==> src/rtl/paicore_loop_seq.sv <==
// Run-level SEND/RECV sequencer for the PAICORE loopback datapath: config latching, inbound
// stream gating and per-phase inactivity watchdog. Define PAICORE_SEQ_PERF_EN for phase cycle counters.
module paicore_loop_seq #(
  parameter int unsigned          TIMEOUT_W   = 24,
  parameter logic [TIMEOUT_W-1:0] TIMEOUT_CYC = 24'd1000000,
  parameter int unsigned          ITER_W      = 16
) (
  input  logic              clk,
  input  logic              rst,
  input  logic              start,
  input  logic              abort,
  input  logic [31:0]       cfg_send_len,
  input  logic [31:0]       cfg_frame_max,
  input  logic              cfg_fork_en,
  input  logic [ITER_W-1:0] cfg_repeat,
  output logic [31:0]       send_len,
  output logic [31:0]       oFrameNumMax,
  output logic              fork_enable,
  input  logic              tx_done,
  input  logic              rx_done,
  input  logic              tx_hsk,
  input  logic              rx_hsk,
  input  logic              up_tvalid,
  output logic              up_tready,
  output logic              dn_tvalid,
  input  logic              dn_tready,
  output logic              busy,
  output logic              run_done,
  output logic              err_timeout,
  output logic              err_phase,
  output logic [ITER_W-1:0] iter_cnt,
  output logic [2:0]        state_o
`ifdef PAICORE_SEQ_PERF_EN
  ,
  output logic [31:0]       perf_tx_cyc,
  output logic [31:0]       perf_rx_cyc
`endif
);

  typedef enum logic [2:0] {
    StIdle  = 3'd0,
    StLoad  = 3'd1,
    StSend  = 3'd2,
    StRecv  = 3'd3,
    StNext  = 3'd4,
    StFault = 3'd5
  } state_e;

  state_e             state_q, state_d;
  logic [31:0]        send_len_q, send_len_d;
  logic [31:0]        frame_max_q, frame_max_d;
  logic               fork_q, fork_d;
  logic [ITER_W-1:0]  rep_q, rep_d;
  logic [ITER_W-1:0]  iter_q, iter_d;
  logic               err_to_q, err_to_d;
  logic               err_ph_q, err_ph_d;
  logic [TIMEOUT_W-1:0] wd_q, wd_d;

  logic               start_ok;
  logic               wd_hit;
  logic               last_iter;
  logic [TIMEOUT_W-1:0] wd_inc;

  assign start_ok  = (state_q == StIdle) && start && !abort;
  assign wd_hit    = wd_q >= (TIMEOUT_CYC - TIMEOUT_W'(1));
  assign wd_inc    = (wd_q == '1) ? wd_q : wd_q + TIMEOUT_W'(1);
  // Compare one bit wider so the final iteration is detected even at the counter's top value.
  assign last_iter = ({1'b0, iter_q} + (ITER_W + 1)'(1)) >= {1'b0, rep_q};

  always_comb begin
    state_d     = state_q;
    send_len_d  = send_len_q;
    frame_max_d = frame_max_q;
    fork_d      = fork_q;
    rep_d       = rep_q;
    iter_d      = iter_q;
    err_to_d    = err_to_q;
    err_ph_d    = err_ph_q;
    wd_d        = wd_q;
    run_done    = 1'b0;

    if (abort) begin
      state_d = StIdle;
      wd_d    = '0;
    end else begin
      unique case (state_q)
        StIdle: begin
          wd_d = '0;
          if (start) begin
            send_len_d  = cfg_send_len;
            frame_max_d = cfg_frame_max;
            fork_d      = cfg_fork_en;
            rep_d       = (cfg_repeat == '0) ? ITER_W'(1) : cfg_repeat;
            iter_d      = '0;
            err_ph_d    = 1'b0;
            if (cfg_send_len == 32'd0) begin
              err_to_d = 1'b1;
              state_d  = StFault;
            end else begin
              err_to_d = 1'b0;
              state_d  = StLoad;
            end
          end
        end
        StLoad: begin
          wd_d    = '0;
          state_d = StSend;
        end
        StSend: begin
          if (tx_done) begin
            wd_d    = '0;
            state_d = rx_done ? StNext : StRecv;
          end else if (tx_hsk) begin
            wd_d = '0;
          end else if (wd_hit) begin
            err_to_d = 1'b1;
            err_ph_d = 1'b0;
            state_d  = StFault;
          end else begin
            wd_d = wd_inc;
          end
        end
        StRecv: begin
          if (rx_done) begin
            wd_d    = '0;
            state_d = StNext;
          end else if (rx_hsk) begin
            wd_d = '0;
          end else if (wd_hit) begin
            err_to_d = 1'b1;
            err_ph_d = 1'b1;
            state_d  = StFault;
          end else begin
            wd_d = wd_inc;
          end
        end
        StNext: begin
          wd_d   = '0;
          iter_d = iter_q + ITER_W'(1);
          if (last_iter) begin
            run_done = 1'b1;
            state_d  = StIdle;
          end else begin
            state_d = StLoad;
          end
        end
        StFault: begin
          wd_d = '0;
        end
        default: begin
          state_d = StIdle;
        end
      endcase
    end
  end

  always_ff @(posedge clk) begin
    if (rst) begin
      state_q     <= StIdle;
      send_len_q  <= '0;
      frame_max_q <= '0;
      fork_q      <= 1'b0;
      rep_q       <= '0;
      iter_q      <= '0;
      err_to_q    <= 1'b0;
      err_ph_q    <= 1'b0;
      wd_q        <= '0;
    end else begin
      state_q     <= state_d;
      send_len_q  <= send_len_d;
      frame_max_q <= frame_max_d;
      fork_q      <= fork_d;
      rep_q       <= rep_d;
      iter_q      <= iter_d;
      err_to_q    <= err_to_d;
      err_ph_q    <= err_ph_d;
      wd_q        <= wd_d;
    end
  end

  // Gate is a pure pass-through in SEND so no word is held or replayed across a phase edge.
  always_comb begin
    up_tready = 1'b0;
    dn_tvalid = 1'b0;
    if (state_q == StSend) begin
      up_tready = dn_tready;
      dn_tvalid = up_tvalid;
    end
  end

  assign send_len     = send_len_q;
  assign oFrameNumMax = frame_max_q;
  assign fork_enable  = fork_q;
  assign busy         = (state_q != StIdle);
  assign err_timeout  = err_to_q;
  assign err_phase    = err_ph_q;
  assign iter_cnt     = iter_q;
  assign state_o      = state_q;

`ifdef PAICORE_SEQ_PERF_EN
  logic [31:0] perf_tx_q, perf_tx_d;
  logic [31:0] perf_rx_q, perf_rx_d;

  always_comb begin
    perf_tx_d = perf_tx_q;
    perf_rx_d = perf_rx_q;
    if (start_ok) begin
      perf_tx_d = '0;
      perf_rx_d = '0;
    end else begin
      if ((state_q == StSend) && (perf_tx_q != '1)) perf_tx_d = perf_tx_q + 32'd1;
      if ((state_q == StRecv) && (perf_rx_q != '1)) perf_rx_d = perf_rx_q + 32'd1;
    end
  end

  always_ff @(posedge clk) begin
    if (rst) begin
      perf_tx_q <= '0;
      perf_rx_q <= '0;
    end else begin
      perf_tx_q <= perf_tx_d;
      perf_rx_q <= perf_rx_d;
    end
  end

  assign perf_tx_cyc = perf_tx_q;
  assign perf_rx_cyc = perf_rx_q;
`else
  logic unused_start_ok;
  assign unused_start_ok = start_ok;
`endif

endmodule

==> config.mk <==
export PLATFORM = asap7
export DESIGN_NAME = paicore_loop_seq
export DESIGN_NICKNAME = d
export VERILOG_FILES = /design/src/rtl/paicore_loop_seq.sv
export SDC_FILE = /design/constraint.sdc
export NUM_CORES = 1
export LEC_CHECK = 0
export CORE_MARGIN = 1.5
export CORE_UTILIZATION = 63
export CORNER = BC
export CTS_BUF_LIST = BUFx16f_ASAP7_75t_R
export DETAILED_ROUTE_END_ITERATION = 7
export DONT_BUFFER_PORTS = 1
export HOLD_SLACK_MARGIN = 12.0
export PLACE_DENSITY = 0.92
export SLEW_MARGIN = 15
export SYNTH_ARGS = -nofsm -noshare
export SYNTH_HDL_FRONTEND = slang
export SYNTH_SLANG_ARGS = --single-unit
==> constraint.sdc <==
# times in ps, capacitances in fF
create_clock -name clk -period 400 [get_ports clk]
set_input_delay 80 -clock clk [delete_from_list [all_inputs] [get_ports clk]]
set_output_delay 80 -clock clk [all_outputs]
set_load 1 [all_outputs]
# Word-level counts from Yosys, hierarchy flattened
# Cells that the tools add are included.
[totals] wordCells=86 reg_bits=126 out_inout_bits=90
[op_classes] n_mux=41 n_bitwise=2 magnitude_cmp=2 n_eq_ne=15 n_reduce_logical=14 addsub=3
[ops] cell="2-to-1 mux 24 bit" count=6
[ops] cell="case mux 24 bit (3 select lines)" count=1
[ops] cell="zero test 32 bit" count=1
[ops] cell="2-to-1 mux 16 bit" count=2
[ops] cell="case mux 16 bit (2 select lines)" count=1
[ops] cell="adder 24 x 1 -> 24 bit (second input constant)" count=1
[ops] cell="== test 24 bit (second input constant)" count=1
[ops] cell="greater-or-equal comparator 24 x 20 -> 1 bit (second input constant)" count=1
[ops] cell="2-to-1 mux 3 bit" count=8
[ops] cell="2-to-1 mux 1 bit" count=20
[ops] cell="case mux 3 bit (6 select lines)" count=1
[ops] cell="adder 16 x 1 -> 17 bit (second input constant)" count=1
[ops] cell="greater-or-equal comparator 17 x 16 -> 1 bit" count=1
[ops] cell="adder 16 x 1 -> 16 bit (second input constant)" count=1
[ops] cell="zero test 16 bit" count=1
[ops] cell="inequality test 2 bit (second input constant)" count=7
[ops] cell="AND reduction 9 bit" count=1
[ops] cell="nonzero test 3 bit" count=3
[ops] cell="AND reduction 7 bit" count=1
[ops] cell="== test 3 x 2 -> 1 bit (second input constant)" count=2
[ops] cell="== test 3 bit (second input constant)" count=2
[ops] cell="inequality test 3 bit (second input constant)" count=2
[ops] cell="case mux 1 bit (3 select lines)" count=2
[ops] cell="AND reduction 3 bit" count=2
[ops] cell="other kinds (7)" count=8

# Logic depth before layout (Yosys ltp)
# Gate-level depths: netlist of run 1.
[logic_depth] ltp_word=6 depth_mapped=11

# Worst setup path before layout of run 1
# No wires, ideal clock.
[synth_timing] path_type="flip-flop to output port" start="register iter_q[3] (netlist: iter_cnt[3])" end="output port run_done" t_arrival_ps=272.7 n_path_buf=2 stages_incl_launch_ff=11 slack_ps=47.3 cell_sequence="DFFHQNx1 > OR5x1 > BUFx6f > OR3x2 > OR4x1 > BUFx6f > XNOR2x1 > MAJx2 > AO221x1 > AO221x1 > AND3x1"
[synth_via] elab_chain_cells=5
[synth_rtl] element="from (decl)" line="54" source="logic [ITER_W-1:0] iter_q, iter_d;"
[synth_rtl] element="from (signal assigned)" line="174" source="iter_q <= iter_d;"
[synth_rtl] element="adder 16 x 1 -> 17 bit" line="68" source="assign last_iter = ({1'b0, iter_q} + (ITER_W + 1)'(1)) >= {1'b0, rep_q};"
[synth_rtl] element="greater-or-equal comparator 17 x 16 -> 1 bit" line="68"
[synth_rtl] element="2-to-1 mux 1 bit" line="140" source="if (last_iter) begin"
[synth_rtl] element="2-to-1 mux 1 bit" line="86" source="unique case (state_q)"
[synth_rtl] element="2-to-1 mux 1 bit" line="82" source="if (abort) begin"
[synth_rtl] element="to (decl)" line="28" source="output logic run_done,"
# Every way passes these cells.

# Worst setup path after layout of run 1
[layout_timing] start="register iter_q[0] (netlist: iter_cnt[0])" end="output port run_done"
# Same word-level chain as after synthesis.

==> results.toml, run 1 <==
[detailed_routing]
dr_wl_m4_um = 289
drtIter0Drc = 224
ant_nets = 0
wl_m2_um = 623
wl_m3_um = 987
dr.pass1.iters = 4
wirelength_um = 2064
vias = 6576
remaining_drc_errors = 0
post_drt_wl_per_cell_um = 2.593
viasPerCell = 8.261

[synthesis]
syn_area_um2 = 88.15
synth_common_cells = "DFFHQNx1 (126), INVx1 (103), OA211x2 (91)"
synthFlopType = "DFFHQNx1"
yosys.area.top_type_share_pct = 41.68
syn_nets = 787
synth_cells = 696
ys_seq_elements = 126
yosysWarnings = 1
ys_types = 38
synthArstFlopShare_pct = 0
synth.avg_cell_area_um2 = 0.1267
synthTopCellsByArea = "DFFHQNx1 (42%), OA211x2 (12%), OR2x2 (7.3%)"
synth.most_common_cell = "DFFHQNx1"
yosysTopAreaCell = "DFFHQNx1"
synth-seq-area-share_pct = 41.68

[placement]
post-dp-hpwl_um = 1445
placed_cells = 745
routabilityCongestion = 0.5901
numPortBuffers = 0

[worst_setup_path]
cp.arrival_ps = 317
r2r_start = "iter_cnt[0]$_SDFFE_PP0P_"
r2r_slack_ps = 94
worstSetupPathType = "flop to primary output"
worstSetupEndpoint = "run_done"
crit_start = "iter_cnt[0]$_SDFFE_PP0P_"
path_max_fanout = 5
ff2ff_path_depth = 10
cp-end-kind = "primary output"
cp.required_ps = 320
cp-start-kind = "flop"
r2r-end = "state_o[0]$_SDFFE_PP0P_"

[final_layout]
antenna_cells = 0
layout-drive-gt1-share_pct = 40.70
nFillCells = 596
area_growth_syn_to_layout_pct = 11.10
final_cells = 796
final_nets = 788

[power_and_ir_drop]
p_per_area_nw_per_um2 = 13900
p_leak_nw = 67.92
ir_drop_mv = 6.728

[timing]
maxClockFrequency_mhz = 2522
period_share_pct = 99.14
setup_viol = 0
fin_skew_ps = 5.445
holdWs_ps = 31.39
tightestPinTransition_ps = 181.2
hold_viol_final = 0
slew_headroom_pct = 43.38
slew_viol_final = 0
fin_crit_ps = 396.6

[run]
maxCapViolations = 0

[clock_network]
cts_made_buffers = 17
cts_tree = "built"
cts_htree_levels = 4
clkSinkCount = 126
ctsHoldBuffers = 0
cts_buffer_depth = 2
clk_pin_slew_ps = 9
root_buffer = "BUFx16f"
clkLatencyLatePin_ps = 47

[grt]
grt_overflow_total = 0
grt_max_degree = 97
first_global_vias = 5862
grt_first_pass_wirelength_um = 3058
grt_util_all_layers_pct = 10.70

[floorplan]
num_io_pins = 181
std_cell_rows = 43
die_w_um = 14.83
core_um2 = 136.7
start_util_pct = 64.50
dieArea_um2 = 219.9
die-height_um = 14.83

[worst_hold_path]
hold_path_class = "input pin to flop"

[status]
run_status = "finished, final reports clean"
[how the worst min path moves through the flow]
stage / start / end / slack (ps) / depth (start not counted)
6_report: rst / err_phase$_SDFFE_PP0P_ / 31 / 1
5_1_grt: rst / iter_cnt[12]$_SDFFE_PP0P_ / 28 / 1
4_1_cts: rst / err_phase$_SDFFE_PP0P_ / 26 / 1
3_5_place_dp: wd_q[19]$_SDFFE_PP0P_ / wd_q[19]$_SDFFE_PP0P_ / 36 / 1
3_3_place_gp: wd_q[20]$_SDFFE_PP0P_ / wd_q[20]$_SDFFE_PP0P_ / 36 / 1
2_1_floorplan: wd_q[20]$_SDFFE_PP0P_ / wd_q[20]$_SDFFE_PP0P_ / 35 / 1
[sequential cells by signal (all words and copies together), names as in the netlist]
signal	cells
oFrameNumMax	32
iter_cnt	16
send_len	32
state_o	3
fork_enable	1
err_timeout	1
wd_q	24
err_phase	1
rep_q	16
[power breakdown]
part	internal [mW]	switching [mW]	leakage [nW]	total [mW]
Clock	0.474	0.258	7.38	0.733
Sequential	0.509	0.0119	20.8	0.521
Combinational	0.0541	0.0532	39.7	0.107
Total	1.04	0.324	67.9	1.36
[cell families (layout without fill, tap and decap cells)]
kind of cell / after synthesis / in the layout / synth area share, %
simple gates: 239 / 239 / 25.09
compound gates: 174 / 174 / 22.23
buf+inv: 144 / 158 / 8.717
flops: 126 / 126 / 41.68
xor+xnor: 10 / 10 / 1.836
fa+ha+maj: 3 / 3 / 0.4466
[metal layers]
| layer | GRT usage, % | vias up |
|---|---|---|
| M7 | 0 | - |
| M6 | 0 | 0 |
| M5 | 5.677 | 2 |
| M4 | 5.933 | 152 |
| M3 | 21.23 | 599 |
| M2 | 19.77 | 3430 |
| M1 | - | 2393 |
[through the flow]
step	TNS [ps]	power, mW	setup slack, ps	cell area [µm²]	util, %
final	0	1.361	3.448	97.93	71.66
after global routing	-2.011	1.386	-2.011	97.93	71.66
after CTS	0	1.362	1.769	96.78	70.81
after detailed placement	0	0.6386	34.13	87.96	64.36
after global placement	0	0.6362	39.67	87.96	64.36
after floorplan	0	0.6303	47.30	88.15	-
[cell usage in the layout (no fill, tap or decap), types with 19 or more instances in the layout]
master    netlist  final
OR2x2          74     74
DFFHQNx1      126    120
OR4x1          21     19
AND3x1         25     25
BUFx3           3     20
NAND2x1        33     33
BUFx16f         0     20
OA211x2        91     91
NOR2x1         25     25
INVx1         103    103
OA21x2         21     21
AO21x1         29     29
[worst max-delay path: stages (launching register included)]
cell,delay [ps]
DFFHQNx2,42
OR5x1,40
BUFx6f,17
OR4x2,35
OR3x1,26
XNOR2x2,22
OA22x2,20
OA211x2,27
AO221x1,24
AND3x1,15
[what timing repair did]
item	CTS	global route
gates cloned	0	0
gates resized for setup	4	4
pin swaps	1	4
setup buffers	7	12
setup endpoints to repair	1	1
[final cells by class]
cell class | count | area (µm²) | share of cell area (%)
clock inverter | 12 | 1.735 | 1.772
timing repair buffer | 23 | 2.187 | 2.233
multi-input combinational | 426 | 43.75 | 44.68
clock buffer | 20 | 6.415 | 6.551
inverter | 103 | 4.505 | 4.600
sequential | 126 | 36.83 | 37.61
tap | 86 | 2.508 | 2.561
No activity file was read; power rests on OpenSTA's default activity.
==> run 2: changes to the inputs <==
ABC_AREA = 1   (was default)
==> run 2 against run 1 <==
Sequential share of layout area is 2.6 points lower. Critical endpoint unchanged. First-iteration DRC count decreased by 25%. Cell area up 7.3%. Fmax is 4.1% higher. Clock power down 2.7%. Synthesized cell count is 15% higher. Via count is 2.5% higher. Combinational power grew 38%. Power grew 2.1%. Setup slack better by 15 ps. Synthesized area grew 10%. Non-clock buffer count is 19 lower.
==> results.toml, run 2 <==
[worst_setup_path]
cp.arrival_ps = 301
cp.required_ps = 320
path_buf_inv = 0
crit_path_cell_trace = "NOR2x2, NAND2x2, NOR2x2, NAND2x1, XOR2x2, AOI21x1, NAND2x1, NOR2x1, OAI21x1, NOR2x1, OA21x2"
critical-path-top-delay-family = "simple AND/OR/NAND/NOR gates"
worstSetupPathType = "flop to primary output"
crit_path_top_delay_cell = "DFFHQNx2"
cp-end-kind = "primary output"
path_max_fanout = 6
max_stage_delay_ps = 53
cp-start-kind = "flop"

[timing]
worst_slack_ps = 18.89
fin_skew_ps = 6.208
rsz0062_at_grt = "false"
setup_viol = 0
tightestPinTransition_ps = 126.4
slew_headroom_pct = 60.49
hold_viol_final = 0
fin_crit_ps = 381.1
slew_viol_final = 0
maxClockFrequency_mhz = 2624
period_share_pct = 95.28
setup-tns-final_ps = 0

[grt]
grt_first_pass_wirelength_um = 3312
first_global_vias = 6494
grt_util_all_layers_pct = 10.76
grt_overflow_total = 0
grt_max_degree = 74

[detailed_routing]
drtIter0Drc = 167
dr.pass1.iters = 4
post_drt_wl_per_cell_um = 2.424
ant_nets = 0
wirelength_um = 2148
wl_m2_um = 631
vias = 6742
remaining_drc_errors = 0
dr_wl_m4_um = 346
wl_m3_um = 1012
viasPerCell = 7.609

[synthesis]
syn_nets = 888
synth-seq-area-share_pct = 37.85
synth.avg_cell_area_um2 = 0.1218
ys_seq_elements = 126
synthTopCellsByArea = "DFFHQNx1 (38%), OA21x2 (17%), INVx1 (6.5%)"
synth_common_cells = "OA21x2 (161), INVx1 (145), DFFHQNx1 (126)"
syn_area_um2 = 97.06
synthArstFlopShare_pct = 0
yosys.area.top_type_share_pct = 37.85
ys_types = 40
yosysWarnings = 1
synthFlopType = "DFFHQNx1"
synth.most_common_cell = "OA21x2"
synth_cells = 797
yosysTopAreaCell = "DFFHQNx1"

[final_layout]
nFillCells = 701
layout.cells.most_common = "OA21x2"
antenna_cells = 0
area_growth_syn_to_layout_pct = 8.292
final_cell_mix = "OA21x2 (161), INVx1 (144), DFFHQNx1 (125), NOR2x1 (64), NAND2x1 (45)"
final_nets = 874
layout-drive-gt1-share_pct = 33.92

[power_and_ir_drop]
pwr-share-comb_pct = 10.7
p_leak_nw = 67.12
p_seq_share_pct = 38.0
swShare_pct = 25.27
internal_power_mw = 1.038
p_per_area_nw_per_um2 = 13220
ir_drop_mv = 6.109
power.share.clock_pct = 51.3
p_switching_mw = 0.3510

[clock_network]
clkLatencyLatePin_ps = 48
cts_made_buffers = 17
root_buffer = "BUFx16f"
clk_pin_slew_ps = 9
clkSinkCount = 126
cts_buffer_depth = 2
cts_htree_levels = 4
cts_tree = "built"

[floorplan]
std_cell_rows = 45
core_um2 = 150.2
start_util_pct = 64.60
die-height_um = 15.41
dieArea_um2 = 237.5
die_w_um = 15.41
num_io_pins = 181

[placement]
numPortBuffers = 0
routabilityCongestion = 0.5698
pre_cts_ws_ps = 61.52
post-dp-hpwl_um = 1661

[run]
maxCapViolations = 0

[status]
run_status = "finished, final reports clean"

[worst_hold_path]
hold_path_class = "input pin to flop"
-- run 2: per-stage QoR --
step | util (%) | instances | power (mW) | area, µm² | hold slack (ps)
final | 69.96 | 886 | 1.389 | 105.1 | 28.67
after global routing | 69.96 | 886 | 1.414 | 105.1 | 28.09
after CTS | 69.95 | 886 | 1.391 | 105.1 | 28.56
after detailed placement | 64.79 | 854 | 0.6865 | 97.35 | 36.20
after global placement | 64.79 | 854 | 0.6832 | 97.35 | 35.81
after floorplan | - | 797 | 0.6744 | 97.06 | 35.13
-- run 2: cells by family (layout without fill, tap and decap cells) --
| kind of cell | Yosys count | count (layout) | share of synthesized area (%) |
|---|---|---|---|
| buffers and inverters | 187 | 186 | 9.839 |
| xor gates and xnor gates | 5 | 5 | 0.8412 |
| adders and majority gates | 2 | 2 | 0.2704 |
| DFF | 126 | 126 | 37.85 |
| AOI/OAI and AO/OA | 255 | 255 | 28.35 |
| and+or+nand+nor | 222 | 222 | 22.85 |
-- run 2: final timing paths --
path / slack, ps / to / from / cells after the start
setup reg to reg: 81 / wd_q[12]$_SDFFE_PP0P_ / state_o[2]$_SDFFE_PP0P_ / 8
hold reg to reg: 37 / wd_q[21]$_SDFFE_PP0P_ / wd_q[21]$_SDFFE_PP0P_ / 1
hold / removal: 29 / err_timeout$_SDFFE_PP0P_ / rst / 1
setup / recovery: 19 / run_done / iter_cnt[0]$_SDFFE_PP0P_ / 11
-- run 2: timing repair --
item	CTS	global route
gates resized for setup	0	1
setup endpoints to repair	0	1
hold buffers	0	0
setup buffers	0	0
-- run 2: worst reg2reg max path, stage by stage (launching register included) --
cell	delay, ps
DFFHQNx1	61
INVx1	37
NOR2x1	27
AND2x2	26
AOI22x1	14
AO21x1	44
INVx1	54
AND2x2	27
OA21x2	16
-- run 2: cell type report --
type | count | area, µm² | share of cell area (%)
flip-flops and latches | 126 | 36.76 | 34.97
well taps | 90 | 2.624 | 2.497
clock buffers | 19 | 6.094 | 5.798
inverters | 150 | 6.678 | 6.353
repair buffers | 4 | 0.5249 | 0.4994
clock inverters | 13 | 1.648 | 1.567
multi-input cells | 484 | 50.78 | 48.31
-- run 2: power by group through the flow --
stage | registers (mW) | clock network (mW) | logic [mW]
2_1_floorplan | 0.537 | 0 | 0.138
3_3_place_gp | 0.539 | 0 | 0.144
3_5_place_dp | 0.540 | 0 | 0.147
4_1_cts | 0.528 | 0.715 | 0.148
5_1_grt | 0.528 | 0.731 | 0.155
6_report | 0.528 | 0.713 | 0.148
-- run 2: per-layer routing --
metal | vias up | global-route usage (%) | share of wire, %
M1 | 2576 | - | -
M2 | 3525 | 19.25 | 29
M3 | 499 | 21.39 | 47
M4 | 142 | 7.128 | 16
M5 | 0 | 5.010 | 7.4
M6 | 0 | 0 | 0
M7 | - | 0 | 0
==> run 3: changes to the inputs <==
PLACE_DENSITY = 0.86   (was 0.92)
==> run 3 against run 2 <==
Hold slack better by 0.70 ps. Via count is 2.2% lower. Sequential share of layout area grew 0.29 points. Critical path depth is the same. Critical endpoint unchanged. Clock-buffer cell count unchanged.
==> results.toml, run 3 (synthesis results as in run 2) <==
[placement]
place_area_um2 = 97.29
pre_cts_ws_ps = 62.05
post-dp-hpwl_um = 1594
routabilityCongestion = 0.5901
numPortBuffers = 0

[floorplan]
die_w_um = 15.41
start_util_pct = 64.60
dieArea_um2 = 237.5
core_um2 = 150.2
die-height_um = 15.41
num_io_pins = 181
std_cell_rows = 45

[power_and_ir_drop]
p_total_mw = 1.351
p_per_area_nw_per_um2 = 12960
ir_drop_mv = 4.778
p_leak_nw = 66.58

[worst_setup_path]
cp.depth = 11
ff2ff_path_depth = 7
path_buf_inv = 0
crit_path_top_delay_cell = "DFFHQNx1"
path_common_cell = "NOR2x1"
crit_path_cell_trace = "NOR2x2, NAND3x2, NOR2x2, NAND2x1, AOI21x1, NOR2x1, OAI21x1, NOR2x1, OAI21x1, NOR2x1, OA21x2"
max_stage_delay_ps = 58
critical-path-top-delay-family = "simple AND/OR/NAND/NOR gates"
path_max_fanout = 7
worstSetupPathType = "flop to primary output"
cp-start-kind = "flop"
cp-end-kind = "primary output"
cp.required_ps = 320
cp.arrival_ps = 302

[detailed_routing]
remaining_drc_errors = 0
drtIter0Drc = 158
viasPerCell = 7.441
vias = 6593
post_drt_wl_per_cell_um = 2.335
ant_nets = 0
wirelength_um = 2069
dr.pass1.iters = 3

[timing]
rsz0062_at_grt = "false"
setup_viol = 0
fin_crit_ps = 381.9
holdWs_ps = 29.37
slew_headroom_pct = 54.67
fin_skew_ps = 5.655
worst_slack_ps = 18.13
setup-tns-final_ps = 0
period_share_pct = 95.47
slew_viol_final = 0
hold_viol_final = 0
maxClockFrequency_mhz = 2619
tightestPinTransition_ps = 145.1

[final_layout]
final_nets = 874
area_growth_syn_to_layout_pct = 7.406
antenna_cells = 0
final_cell_mix = "OA21x2 (161), INVx1 (146), DFFHQNx1 (125), NOR2x1 (64), NAND2x1 (45)"
stdcell_area_um2 = 104.2
layout.cells.most_common = "OA21x2"
layout-drive-gt1-share_pct = 33.67

[grt]
grt_overflow_total = 0
m2_usage_pct = 19.50
grt_max_degree = 58
top_usage_layer = "M3"
grt.m4_usage_pct = 6.219
first_global_vias = 6240
grtUsagem3_pct = 20.68
grt_first_pass_wirelength_um = 3212
grt_util_all_layers_pct = 10.42

[clock_network]
cts_setup_buffers = 0
clk_pin_slew_ps = 8
clkLatencyLatePin_ps = 47
clkSinkCount = 126
cts_htree_levels = 4
cts_buffer_depth = 2
root_buffer = "BUFx16f"
cts_made_buffers = 17
cts_tree = "built"

[worst_hold_path]
worstHoldPathCells = 1
hold_path_class = "input pin to flop"

[run]
maxCapViolations = 0

[status]
run_status = "finished, final reports clean"
run 3: changes by cell type in the layout (fill, tap and decap cells not counted), sizes merged:
| cell | previous run | this run |
|---|---|---|
| INV | 161 | 163 |
| CKINVDC | 2 | 0 |
run 3: report_power, final:
part           switching, mW  total (mW)  internal (mW)  leakage (nW)
logic                 0.0779       0.147         0.0691          39.3
registers             0.0132       0.528          0.515          20.6
clock network          0.232       0.676          0.444          6.72
run 3: through the flow:
| stage | cells | util, % |
|---|---|---|
| 2_1_floorplan | 797 | - |
| 3_3_place_gp | 854 | 64.76 |
| 3_5_place_dp | 854 | 64.76 |
| 4_1_cts | 886 | 69.37 |
| 5_1_grt | 886 | 69.38 |
| 6_report | 886 | 69.38 |
run 3: path summary, 6_finish.rpt:
path	start	endpoint	slack (ps)
setup / recovery	iter_cnt[2]$_SDFFE_PP0P_	run_done	18
hold / removal	rst	rep_q[0]$_SDFFE_PP0P_	29
setup reg to reg	state_o[2]$_SDFFE_PP0P_	wd_q[6]$_SDFFE_PP0P_	81
hold reg to reg	wd_q[3]$_SDFFE_PP0P_	wd_q[3]$_SDFFE_PP0P_	37
run 3: area by class of cell:
| class | instances | area [µm²] |
|---|---|---|
| inverters | 150 | 6.678 |
| flip-flops and latches | 126 | 36.76 |
| well taps | 90 | 2.624 |
| multi-input cells | 484 | 50.78 |
| repair buffers | 4 | 0.4666 |
| fillers | 736 | 46.00 |
| clock buffers | 19 | 6.094 |
| clock inverters | 13 | 0.8456 |
run 3: repair_timing:
| action | in CTS | in global routing |
|---|---|---|
| endpoints found under the setup margin | 0 | 1 |
| gates resized for setup | 0 | 1 |
| hold buffers | 0 | 0 |
run 3: metal layers:
layer	wire, µm	vias to the layer above
M7	0	-
M4	291	138
M2	650	3380
M5	139	0
M1	-	2575
M6	0	0
M3	988	500
run 3: worst register-to-register path, stage by stage (launching register included):
cell	delay (ps)
DFFHQNx1	60
INVx1	41
NOR2x1	27
AND2x2	28
AOI22x1	15
AO21x1	44
INVx1	49
OA211x2	47
